File: config.mk
export PLATFORM = asap7
export DESIGN_NAME = reg_bank
export DESIGN_NICKNAME = d
export VERILOG_FILES = /design/src/rtl/cpu_pkg.sv /design/src/rtl/reg_bank_alu.sv /design/src/rtl/reg_bank.sv
export SDC_FILE = /design/constraint.sdc
export NUM_CORES = 1
export LEC_CHECK = 0
export BUFFER_PORTS_ARGS = -buffer_cell BUFx4_ASAP7_75t_R
export CAP_MARGIN = 0
export CORE_MARGIN = 2.5
export CORE_UTILIZATION = 30
export CORNER = WC
export CTS_CLUSTER_SIZE = 16
export DETAILED_ROUTE_END_ITERATION = 8
export PLACE_DENSITY = 0.49
export SLEW_MARGIN = 25
export SYNTH_ARGS = -nofsm -noshare
export SYNTH_HDL_FRONTEND = slang
export SYNTH_SLANG_ARGS = --single-unit
File: constraint.sdc
# times in ps, capacitances in fF
create_clock -name clk -period 890 [get_ports clk]
set_input_delay 178 -clock clk [delete_from_list [all_inputs] [get_ports clk]]
set_output_delay 178 -clock clk [all_outputs]
set_load 0.5 [all_outputs]
File: src/rtl/cpu_pkg.sv
// cpu_pkg: op codes shared by the register bank ALU and the control decoder
package cpu_pkg;
  localparam logic [2:0] OP_NOP  = 3'b000;
  localparam logic [2:0] OP_LOAD = 3'b001;
  localparam logic [2:0] OP_INC  = 3'b010;
  localparam logic [2:0] OP_DEC  = 3'b011;
  localparam logic [2:0] OP_SHL  = 3'b100;
  localparam logic [2:0] OP_SHR  = 3'b101;
  localparam logic [2:0] OP_CLR  = 3'b110;
endpackage

File: src/rtl/reg_bank_alu.sv
// reg_bank_alu: combinational op unit (old, data, op -> result, carry, zero, flags_update)
module reg_bank_alu
  import cpu_pkg::*;
#(
  parameter int WIDTH = 8
) (
  input  logic [WIDTH-1:0] old,
  input  logic [WIDTH-1:0] data,
  input  logic [2:0]       op,
  output logic [WIDTH-1:0] result,
  output logic             carry,
  output logic             zero,
  output logic             flags_update
);
  logic [WIDTH:0] ext, res;
  always_comb begin
    ext = {1'b0, old};
    res = ext;
    flags_update = 1'b1;
    case (op)
      OP_LOAD: res = {1'b0, data};
      OP_INC:  res = ext + (WIDTH+1)'(1);
      OP_DEC:  res = ext - (WIDTH+1)'(1);
      OP_SHL:  res = ext << 1;
      // shifted-out lsb is parked in the carry bit
      OP_SHR:  res = {old[0], 1'b0, old[WIDTH-1:1]};
      OP_CLR:  res = '0;
      default: flags_update = 1'b0;
    endcase
    result = res[WIDTH-1:0];
    carry = res[WIDTH];
    zero = result == '0;
  end
endmodule

File: src/rtl/reg_bank.sv
// reg_bank: DEPTH x WIDTH register bank (clk, rst, data, wrAddr, op, rdAddr, outputEnable -> dataOut, outValid, zeroFlag, carryFlag)
module reg_bank
  import cpu_pkg::*;
#(
  parameter int WIDTH  = 8,
  parameter int DEPTH  = 4,
  parameter int ADDR_W = $clog2(DEPTH)
) (
  input  logic              clk,
  input  logic              rst,
  input  logic [WIDTH-1:0]  data,
  input  logic [ADDR_W-1:0] wrAddr,
  input  logic [2:0]        op,
  input  logic [ADDR_W-1:0] rdAddr,
  input  logic              outputEnable,
  output logic [WIDTH-1:0]  dataOut,
  output logic              outValid,
  output logic              zeroFlag,
  output logic              carryFlag
);
  logic [WIDTH-1:0] regs [DEPTH];
  logic [WIDTH-1:0] old_val, new_val, rd_val;
  logic wr_ok, rd_ok, carry, zero, upd;
  always_comb begin
    wr_ok = 32'(wrAddr) < DEPTH;
    rd_ok = 32'(rdAddr) < DEPTH;
    old_val = wr_ok ? regs[wrAddr] : '0;
    rd_val = rd_ok ? regs[rdAddr] : '0;
  end
  reg_bank_alu #(.WIDTH(WIDTH)) u_alu (
    .old(old_val),
    .data(data),
    .op(op),
    .result(new_val),
    .carry(carry),
    .zero(zero),
    .flags_update(upd)
  );
  always_ff @(posedge clk) begin
    if (rst) begin
      for (int i = 0; i < DEPTH; i++) regs[i] <= '0;
      dataOut <= '0;
      outValid <= 1'b0;
      zeroFlag <= 1'b0;
      carryFlag <= 1'b0;
    end else begin
      if (wr_ok && upd) begin
        regs[wrAddr] <= new_val;
        zeroFlag <= zero;
        carryFlag <= carry;
      end
      if (outputEnable) dataOut <= rd_val;
      outValid <= outputEnable;
    end
  end
endmodule
-- Yosys cells after proc, flatten, opt, wreduce, memory -nomap -nowiden
Memories as Yosys holds them, arrays and structs flattened. A register that Yosys moved wholly into a read port is not among the register bits.
Index checks and enable logic that the tools add are counted.
- add/subtract/negate cells: 2
- equal/unequal tests: 6
- muxes and demuxes: 10
- reduce and logical (&&, ||, !) cells: 3
- operator list (operator ; number):
    9-bit one-hot mux with 6 select lines ; 1
    8-bit by 1-bit adder with 9-bit output (second input constant) ; 1
    3-bit equality test (second input constant) ; 3
    8-bit by 1-bit subtractor with 9-bit output (second input constant) ; 1
    8-bit logical NOT ; 1
    8-bit two-way mux ; 1
    8-bit OR reduction ; 1
    1-bit two-way mux ; 7
    3-bit by 2-bit equality test with 1-bit output (second input constant) ; 2
    6-bit OR reduction ; 1
    3-bit by 1-bit equality test with 1-bit output (second input constant) ; 1
    2-bit two-way mux ; 1
- bits of input ports: 18
- logic and storage cells: 25
- flip-flop bits (word level): 3
- memory bits (writable): 32
- memories kept: 1
- output and inout bits: 11
- memory list (memory ; depth ; bits a word ; rd ports ; clocked after Yosys merged registers in ; wr ports ; RTL line ; source):
    regs ; 4 ; 8 ; 2 ; 1 ; 4 ; reg_bank.sv:21 ; logic [WIDTH-1:0] regs [DEPTH];

-- Longest topological paths before layout
Gate-level depths: netlist of the first run.
- word-level depth: 8
- gate-level depth with buffers: 14
- depth with buffers taken out: 12

-- Cells and area by module
From an unflattened synthesis of the first run, not the netlist that was laid out.
- cell total of the unflattened synthesis: 425
- area total of the unflattened synthesis: 48.653 µm²
- modules (own cells, without submodules) (module ; sequential area each (µm²) ; times used ; cells each ; area an instance (µm²)):
    reg_bank ; 12.539 ; 1 ; 279 ; 34.336
    reg_bank_alu ; 0.000 ; 1 ; 146 ; 14.318

-- Worst setup path after synthesis of the first run
OpenSTA, ideal clock, no wires.
- path type: input to register
- start point: in wrAddr[1]
- end point: reg zeroFlag
- arrival time: 743.2 ps
- data required time: 879.1 ps
- slack: 135.9 ps
- cell stages on the path: 13
- library setup time: 10.9 ps
- buffers on the path: 1
- cell sequence: INVx1 > BUFx3 > AO211x2 > AND2x2 > INVx1 > FAx1 > INVx1 > OA22x2 > OA211x2 > OR4x1 > OA211x2 > AND4x1 > AO33x2
- cells in the longest elaborated chain, start to end: 4
- elaborated cells on any way between the ends: 5
- classes of those cells: 2 x add/sub; 1 x mux; 1 x reduce/logical; 1 x memory
- ends and longest elaborated chain (what ; RTL line ; source):
    start: declaration ; reg_bank.sv:12 ; input logic [ADDR_W-1:0] wrAddr,
    memory read 4 x 8 bit * ; - ;
    8-bit by 1-bit subtractor with 9-bit output / 8-bit by 1-bit adder with 9-bit output (equally long branches) ; reg_bank_alu.sv:23, reg_bank_alu.sv:22 ;
    9-bit one-hot mux with 6 select lines * ; reg_bank_alu.sv:20 ; case (op)
    8-bit logical NOT * ; reg_bank_alu.sv:32 ; zero = result == '0;
    end signal: assignment ; reg_bank.sv:49 ; zeroFlag <= zero;
    end: declaration ; reg_bank.sv:18 ; output logic zeroFlag,
Mark *: on every way between the ends. The rest lies on a longest branch, timed or not.
A chain may end at the register's enable or synchronous reset.

-- Worst setup path after layout of the first run
- start point: in wrAddr[0]
- end point: reg zeroFlag
The elaborated chain is that of the path after synthesis.

==> run_results.csv, run 1 <==
group,metric,value,unit
finish,antennaDiodeCount,0,
synth,synth_compound_area_share,38.5,%
flow_run,cap_violations,0,
cts,clk_pin_slew,39,ps
finish,final_area,54.0,um2
min_path,min_path_type,"flop to flop",
synth,synth_comb_area_leader,"compound AO/OA/AOI/OAI gates",
drt,drt_iter0_markers,86,
finish,nNetsFinal,435,
global_routing,grt_pass1_vias,3326,
sta,setup_tns,0,ps
place,numPortBuffers,28,
place,dp.final_hpwl,976,um
drt,route.detailed.drc,0,
synth,yosys.area_share.simple,23.0,%
synth,ys_types,36,
drt,routed-wl-m3,605,um
global_routing,grt_max_degree,33,
critical_path,cp.arrival,817,ps
drt,vias,3787,
drt,routed_wl,1240,um
sta,setup_ws,152,ps
critical_path,end_kind,"flop",
sta,max_slew.worst_pin.slew,197,ps
finish,layout-drive-gt1-share,38.4,%
status,status,"finished, final reports clean",
sta,fmax,1.36,GHz
cts,cts_resized,0,
synth,yosysSeqAreaShare,25.4,%
sta,finalSetupViolations,0,
sta,slew_headroom,38.4,%
power_and_ir_drop,p_per_area,2520,mW/mm2
synth,synthAdderAreaFrac,0.413,%
synth,syn_area,49.4,um2
global_routing,grt_pass1_wl,1890,um
cts,cts-root-buf,"BUFx4",
finish,synthToLayoutAreaGrowth,9.39,%
synth,synth-seq-cells,43,
sta,rsz0062_at_grt,"no",
cts,insertion_delay,85,ps
cts,numCtsBuffers,5,
synth,syn_area_per_cell,0.120,um2
sta,slew_violations,0,
drt,dr.pass1.iters,4,
synth,yosysWarnings,1,
cts,post-cts-setup-buffers,0,
place,dp_slack,68.4,ps
critical_path,worstPathRequired,970,ps
synth,synth_nets,429,
power_and_ir_drop,peakVddDrop,1.05,mV
power_and_ir_drop,p_leak,634,nW
min_path,whs_path_depth,2,
synth,synth_cells,410,
cts,clock_path_buffers,2,
synth,synthXorXnorAreaFrac,2.27,%
critical_path,critPathMaxFanout,14,
floorplan,start_util,31.2,%
global_routing,grt_usage,4.62,%
cts,ctsHtreeMaxLevel,2,
sta,hold_violations,0,
floorplan,die_w,17.8,um
sta,timing.hold.ws,99.4,ps
drt,ant_nets,0,
floorplan,chipHeight,17.8,um
drt,drt-m2-wl,508,um
drt,via_per_inst,7.44,
drt,wire_per_inst,2.44,um
critical_path,critPathLaunchType,"input port",
floorplan,core,158,um2
critical_path,rr_worst_depth,12,
sta,finClkSkew,6.62,ps
floorplan,dieArea,318,um2
finish,layout.cells.non_filler,509,
finish,seq_area,12.5,um2
drt,dr_wl_m4,77,um
synth,async_reset_ff_share,0,%
sta,post-route-period-util,82.9,%
critical_path,crit_type,"input port to flop",
floorplan,fp-row-count,46,
sta,post-route-min-period,738,ps
floorplan,pin_count,29,
finish,nFillCells,778,
place,gp_congestion,0.566,
place,place_area,52.4,um2
synth,synth_ff_type,"DFFHQNx1",
global_routing,gr-total-overflow,0,
cts,tritoncts,"done",
place,dp_cells,501,
cts,clock_sinks,43,
finish,multi_input_area,31.7,um2
cts,cts_hold_buffers,0,
-- cells by family after synthesis --
| family | count (synthesis) |
|---|---|
| adders and majority gates | 1 |
| DFF | 43 |
| AOI/OAI and AO/OA | 153 |
| and+or+nand+nor | 122 |
| buffers and inverters | 84 |
| xor gates and xnor gates | 7 |
-- routing by layer --
layer  vias up  GRT usage, %  share of wire, %
M4          33          1.05               6.2
M7           -             0                 0
M6           0             0                 0
M5           0          1.46               4.0
M2        2109          10.5                41
M1        1463             -                 -
M3         182          9.29                49
-- synthesized netlist by cell type (2+ instances only) --
cell       n  share of area, %
BUFx2     29               4.3
BUFx6f     5               1.5
AND3x1     7               1.2
OA31x2     4               1.8
OR2x2     10               1.8
AND4x1     2              0.41
OA21x2    31               6.4
AO221x1    6               1.8
AO32x1     8               1.9
OR5x1      2              0.47
INVx2      4              0.47
AO211x2    7               3.3
DFFHQNx1  43                25
XNOR2x2    7               2.3
NOR2x1    15               2.7
OAI22x1    4               1.2
AND2x2    16               2.8
INVx1     44               3.9
OA211x2   36               8.5
AOI22x1    3              0.89
OR4x1      6               1.2
OAI21x1   26               6.1
NAND2x1   38               6.7
AND5x1     2              0.47
AOI221x1   2              0.83
AO21x1    18               3.2
NAND3x1    5               1.6
OR3x1     18               3.2
AOI211x1   5               1.8
-- worst paths after layout --
| path | from | endpoint | slack (ps) |
|---|---|---|---|
| worst max-delay path | wrAddr[0] | zeroFlag | 152 |
| worst min-delay path | regs[0][0] | regs[0][0] | 99 |
| worst max register to register | regs[3][1] | zeroFlag | 224 |
| worst min register to register | regs[0][0] | regs[0][0] | 99 |
-- report_power, final --
part	leakage (nW)	switching, mW	internal (mW)	total (mW)
Combinational	486	0.0201	0.0189	0.0395
Clock	32.3	0.0157	0.0292	0.0450
Sequential	116	0.00285	0.0489	0.0519
-- cell type report --
type,instances,share of cell area [%]
multi-input cells,283,58.7
inverters,49,4.13
clock buffers,8,2.94
flip-flops and latches,43,23.2
well taps,92,4.97
repair buffers,34,6.10
-- worst max-delay path: stages --
cell	delay, ps
BUFx4	51
INVx2	45
AO211x2	51
AND2x2	45
INVx1	30
FAx1	60
INVx1	37
OA22x2	43
OA211x2	62
OR4x1	66
OA211x2	60
AND4x1	26
AO33x2	60
-- stage by stage --
step	total power [mW]	utilization, %
global placement	0.0932	33.1
finish	0.136	34.1
global route	0.141	34.1
floorplan	0.0867	-
detailed placement	0.0932	33.1
CTS	0.137	34.1
-- state kept, by name, indices dropped and copies added, names as in the netlist --
name       cells
zeroFlag       1
carryFlag      1
regs          32
dataOut        8
outValid       1
-- placed cells by master, fill, tap and decap left out, types with 16 or more instances in the layout --
master,n
AND2x2,16
AO21x1,18
BUFx4,33
DFFHQNx1,43
INVx1,44
NAND2x1,38
OA211x2,36
OA21x2,31
OAI21x1,26
OR3x1,18
No activity file was read; power rests on OpenSTA's default activity.
==> run 2, diff against run 1 <==
--- a/config.mk
+++ b/config.mk
@@ -12,7 +12,7 @@
 export CORNER = WC
 export CTS_CLUSTER_SIZE = 16
 export DETAILED_ROUTE_END_ITERATION = 8
-export PLACE_DENSITY = 0.49
+export PLACE_DENSITY = 0.5
 export SLEW_MARGIN = 25
 export SYNTH_ARGS = -nofsm -noshare
 export SYNTH_HDL_FRONTEND = slang
==> constraint.sdc (replaced) <==
# times in ps, capacitances in fF
create_clock -name clk -period 630 [get_ports clk]
set_input_delay 126 -clock clk [delete_from_list [all_inputs] [get_ports clk]]
set_output_delay 126 -clock clk [all_outputs]
set_load 0.5 [all_outputs]
==> run 2 against run 1 <==
Sequential share of layout area fell by 1.6 points. Worst setup slack worse by 130 ps. Clock-buffer cell count shrank 1.
==> run_results.csv, run 2 (synthesis gave the netlist of run 1 again) <==
group,metric,value,unit
cts,ctsHtreeMaxLevel,2,
cts,clock_sinks,43,
power_and_ir_drop,peakVddDrop,1.10,mV
critical_path,rr_worst_depth,12,
cts,tritoncts,"done",
finish,nFillCells,824,
sta,rsz0062_at_grt,"no",
drt,wire_per_inst,2.20,um
finish,final_cell_mix,"BUFx2 (54), INVx1 (43), DFFHQNx1 (43)",
power_and_ir_drop,p_per_area,2970,mW/mm2
finish,final_area,58.1,um2
critical_path,rrSetupSlack,18,ps
drt,ant_nets,0,
critical_path,worstPathRequired,693,ps
cts,cts-root-buf,"BUFx4",
flow_run,cap_violations,0,
sta,slew_violations,0,
cts,insertion_delay,83,ps
critical_path,critPathLaunchType,"flop",
sta,max_slew.worst_pin.slew,136,ps
finish,synthToLayoutAreaGrowth,17.6,%
finish,layout.cells.non_filler,568,
drt,dr.pass1.iters,4,
drt,via_per_inst,6.93,
floorplan,dieArea,318,um2
global_routing,use_m3,9.41,%
status,status,"finished, final reports clean",
sta,finClkSkew,5.61,ps
place,dp_cells,560,
floorplan,start_util,31.2,%
place,place_area,57.3,um2
finish,final_common_cell,"BUFx2",
min_path,hold-path-endpoint,"outValid",
finish,regMostFlops,"regs",
global_routing,grt_max_degree,33,
critical_path,end_kind,"flop",
place,numPortBuffers,28,
min_path,min_path_type,"input port to flop",
critical_path,r2r-end,"zeroFlag",
critical_path,crit_type,"flop to flop",
global_routing,grt_use_m4,1.09,%
place,gp_congestion,0.558,
critical_path,r2r-start,"regs[3][0]",
floorplan,chipHeight,17.8,um
cts,numCtsBuffers,5,
critical_path,critPathMaxFanout,2,
drt,routed_wl,1250,um
finish,top_regs,"regs (32), dataOut (8)",
cts,post-cts-setup-buffers,0,
floorplan,die_w,17.8,um
finish,nNetsFinal,494,
global_routing,busiest_layer,"M2",
sta,post-route-min-period,612,ps
drt,route.detailed.drc,0,
place,dp.final_hpwl,1010,um
cts,cts_resized,0,
sta,slew_headroom,57.6,%
floorplan,core,158,um2
critical_path,cp.arrival,675,ps
global_routing,gr-total-overflow,0,
sta,fmax,1.63,GHz
cts,clk_pin_slew,39,ps
cts,cts_hold_buffers,0,
sta,hold_violations,0,
floorplan,pin_count,29,
power_and_ir_drop,power.total,0.173,mW
drt,drt_iter0_markers,105,
sta,finalSetupViolations,0,
floorplan,fp-row-count,46,
finish,antennaDiodeCount,0,
sta,post-route-period-util,97.2,%
min_path,whs_path_depth,2,
global_routing,grt_pass1_vias,3720,
power_and_ir_drop,p_leak,705,nW
cts,clock_path_buffers,2,
global_routing,grtUsagem2,10.6,%
finish,layout-drive-gt1-share,46.6,%
global_routing,grt_usage,4.66,%
global_routing,grt_pass1_wl,1920,um
finish,fin_util,36.7,%
finish,largest_reg_flops,32,
drt,vias,3934,
min_path,hp-start,"outputEnable",
## run 2: critical path: stages (launching register included)
cell	delay [ps]
DFFHQNx1	102
NAND2x2	19
OA211x2	60
NOR2x1	27
INVx2	19
FAx1	39
BUFx2	44
XNOR2x2	53
XNOR2x2	45
OA21x2	31
AND5x1	56
AND4x1	50
AO33x2	44
## run 2: layer usage
layer,wire [um],up-vias,share of wire [%]
M4,80,27,6.4
M1,-,1581,-
M2,518,2164,41
M3,608,162,49
M5,42,0,3.4
M7,0,-,0
M6,0,0,0
## run 2: report_power, final
group | switching [mW] | internal [mW] | total (mW)
logic | 0.0299 | 0.0320 | 0.0625
clock network | 0.0214 | 0.0155 | 0.0369
registers | 0.00388 | 0.0692 | 0.0732
## run 2: layout make-up
| type | count | area [um2] | area share, % |
|---|---|---|---|
| Inverter | 49 | 2.29 | 3.94 |
| Clock buffer | 7 | 0.700 | 1.20 |
| Multi-Input combinational cell | 283 | 31.9 | 54.8 |
| Sequential cell | 43 | 12.5 | 21.6 |
| Timing Repair Buffer | 93 | 7.92 | 13.6 |
| Tap cell | 92 | 2.68 | 4.62 |
| Clock inverter | 1 | 0.102 | 0.176 |
## run 2: worst max-delay path by stage
stage / startpoint / endpoint / slack (ps) / cells after the start
CTS: regs[2][0] / zeroFlag / 21 / 12
global placement: wrAddr[1] / zeroFlag / -54 / 13
finish: regs[3][0] / zeroFlag / 18 / 12
global route: regs[2][0] / zeroFlag / 2 / 12
detailed placement: wrAddr[1] / zeroFlag / -61 / 13
floorplan: wrAddr[1] / zeroFlag / -45 / 13
## run 2: per-stage QoR
stage                     worst slack, ps  hold WS [ps]  TNS, ps
after floorplan                     -44.5          97.9    -44.5
after CTS                            20.5          91.7        0
final                                17.7          94.9        0
after global routing                 2.10          90.0        0
after global placement              -53.8          99.1     -527
after detailed placement            -61.1           100     -602
==> run 3, diff against run 2 <==
--- a/config.mk
+++ b/config.mk
@@ -7,12 +7,14 @@
 export LEC_CHECK = 0
 export BUFFER_PORTS_ARGS = -buffer_cell BUFx4_ASAP7_75t_R
 export CAP_MARGIN = 0
+export CORE_ASPECT_RATIO = 1.5
 export CORE_MARGIN = 2.5
 export CORE_UTILIZATION = 30
 export CORNER = WC
 export CTS_CLUSTER_SIZE = 16
 export DETAILED_ROUTE_END_ITERATION = 8
 export PLACE_DENSITY = 0.5
+export SKIP_LAST_GASP = 1
 export SLEW_MARGIN = 25
 export SYNTH_ARGS = -nofsm -noshare
 export SYNTH_HDL_FRONTEND = slang
==> run 3 against run 2 <==
First-iteration DRC count down 12%. Sequential power about the same. Critical path depth unchanged. Largest power group unchanged. Utilization down 0.47 points. Via count down 1.4%. Clock-buffer cell count down 1. Clock power up 3%.
==> run_results.csv, run 3 (synthesis gave the netlist of run 1 again) <==
group,metric,value,unit
status,status,"finished, final reports clean",
drt,drt_iter0_markers,92,
floorplan,dieArea,321,um2
critical_path,end_kind,"flop",
cts,ctsHtreeMaxLevel,2,
cts,insertion_delay,86,ps
critical_path,critPathMaxFanout,3,
finish,nNetsFinal,485,
critical_path,crit_type,"flop to flop",
sta,post-route-period-util,97.4,%
power_and_ir_drop,p_leak,687,nW
min_path,whs_path_depth,2,
floorplan,start_util,30.8,%
flow_run,cap_violations,0,
critical_path,rr_worst_depth,12,
cts,tritoncts,"done",
critical_path,critPathLaunchType,"flop",
place,gp_congestion,0.563,
sta,slew_headroom,55.7,%
min_path,hold-path-endpoint,"outValid",
finish,synthToLayoutAreaGrowth,17.7,%
finish,final_common_cell,"BUFx2",
min_path,hp-start,"outputEnable",
finish,top_regs,"regs (32), dataOut (8)",
floorplan,die_w,15.5,um
cts,clock_path_buffers,2,
finish,regMostFlops,"regs",
global_routing,gr-total-overflow,0,
cts,cts-root-buf,"BUFx4",
global_routing,grt_usage,4.79,%
critical_path,worstPathRequired,695,ps
drt,dr.pass1.iters,3,
drt,routed_wl,1310,um
drt,routed.top_layer,"M5",
critical_path,r2r-end,"zeroFlag",
sta,slew_violations,0,
drt,vias,3879,
global_routing,grt_pass1_wl,1950,um
cts,cts_hold_buffers,0,
finish,final_cell_mix,"BUFx2 (49), INVx1 (43), DFFHQNx1 (43)",
finish,largest_reg_flops,32,
sta,rsz0062_at_grt,"no",
drt,wire_per_inst,2.25,um
drt,via_per_inst,6.68,
power_and_ir_drop,peakVddDrop,1.04,mV
floorplan,core,160,um2
finish,layout-drive-gt1-share,45.8,%
global_routing,grt_max_degree,33,
critical_path,r2r-start,"regs[3][0]",
sta,fmax,1.63,GHz
finish,fin_util,36.2,%
sta,finClkSkew,7.37,ps
global_routing,grt_pass1_vias,3548,
drt,ant_nets,0,
sta,post-route-min-period,614,ps
floorplan,chipHeight,20.7,um
drt,routed-wl-m3,737,um
floorplan,fp-row-count,57,
finish,antennaDiodeCount,0,
drt,dr_wl_m4,66,um
power_and_ir_drop,power.total,0.173,mW
sta,finalSetupViolations,0,
floorplan,pin_count,29,
place,numPortBuffers,28,
sta,hold_violations,0,
drt,route.detailed.drc,0,
cts,clock_sinks,43,
sta,setup_ws,16.2,ps
sta,max_slew.worst_pin.slew,142,ps
cts,numCtsBuffers,5,
place,dp.final_hpwl,1060,um
place,dp_slack,-78.8,ps
min_path,min_path_type,"input port to flop",
critical_path,rrSetupSlack,16,ps
drt,drt-m2-wl,475,um
cts,clk_pin_slew,43,ps
power_and_ir_drop,p_per_area,2980,mW/mm2
critical_path,cp.arrival,678,ps
-- run 3: cell types whose count changed in the layout (fill, tap and decap cells not counted) --
cell / delta
INVx3: +1
BUFx2: -5
INVx5: -1
AND5x1: -1
BUFx6f: -1
BUFx3: -3
INVx6: +1
AND5x2: +1
BUFx5: -1
-- run 3: worst max-delay path, stage by stage, from the launching register on --
cell and delay [ps]:
DFFHQNx1 98, NAND2x2 19, OA211x2 61, NOR2x1 26, INVx2 19, FAx1 50
BUFx3 43, XNOR2x2 52, XNOR2x2 45, OA21x2 33, AND5x2 57, AND4x1 49
AO33x2 43
-- run 3: worst max-delay path by stage --
stage	start	endpoint	slack (ps)
floorplan	wrAddr[1]	zeroFlag	-45
global placement	wrAddr[1]	zeroFlag	-72
detailed placement	wrAddr[1]	zeroFlag	-79
CTS	regs[0][0]	zeroFlag	8
global route	regs[3][0]	zeroFlag	0.7
finish	regs[3][0]	zeroFlag	16
-- run 3: repair_timing --
item	CTS	global route
resized for setup	0	1
setup buffers	0	3
endpoints found under the setup margin	0	5
-- run 3: through the flow --
step                area (um2)  setup TNS (ps)  hold WS [ps]  cells
floorplan                 50.0           -44.5          97.9    410
global placement          56.9            -790          99.9    570
detailed placement        56.9            -881           101    570
CTS                       57.7               0          88.9    578
global route              58.1               0          86.5    581
finish                    58.1               0          90.1    581
-- run 3: layout make-up --
class / instances / area [um2]
Sequential cell: 43 / 12.5
Clock buffer: 6 / 0.627
Inverter: 49 / 2.29
Clock inverter: 2 / 0.190
Tap cell: 114 / 3.32
Fill cell: 843 / 102
Timing Repair Buffer: 84 / 7.10
Multi-Input combinational cell: 283 / 32.0
-- run 3: where the power goes --
part           switching [mW]  internal [mW]  leakage, nW
Combinational          0.0306         0.0312          558
Clock                  0.0229         0.0150         13.3
Sequential            0.00379         0.0691          116
-- run 3: routing by layer --
| layer | GRT usage (%) | vias up |
|---|---|---|
| M5 | 1.24 | 0 |
| M4 | 0.951 | 23 |
| M1 | - | 1563 |
| M6 | 0 | 0 |
| M7 | 0 | - |
| M2 | 9.24 | 2169 |
| M3 | 11.3 | 124 |
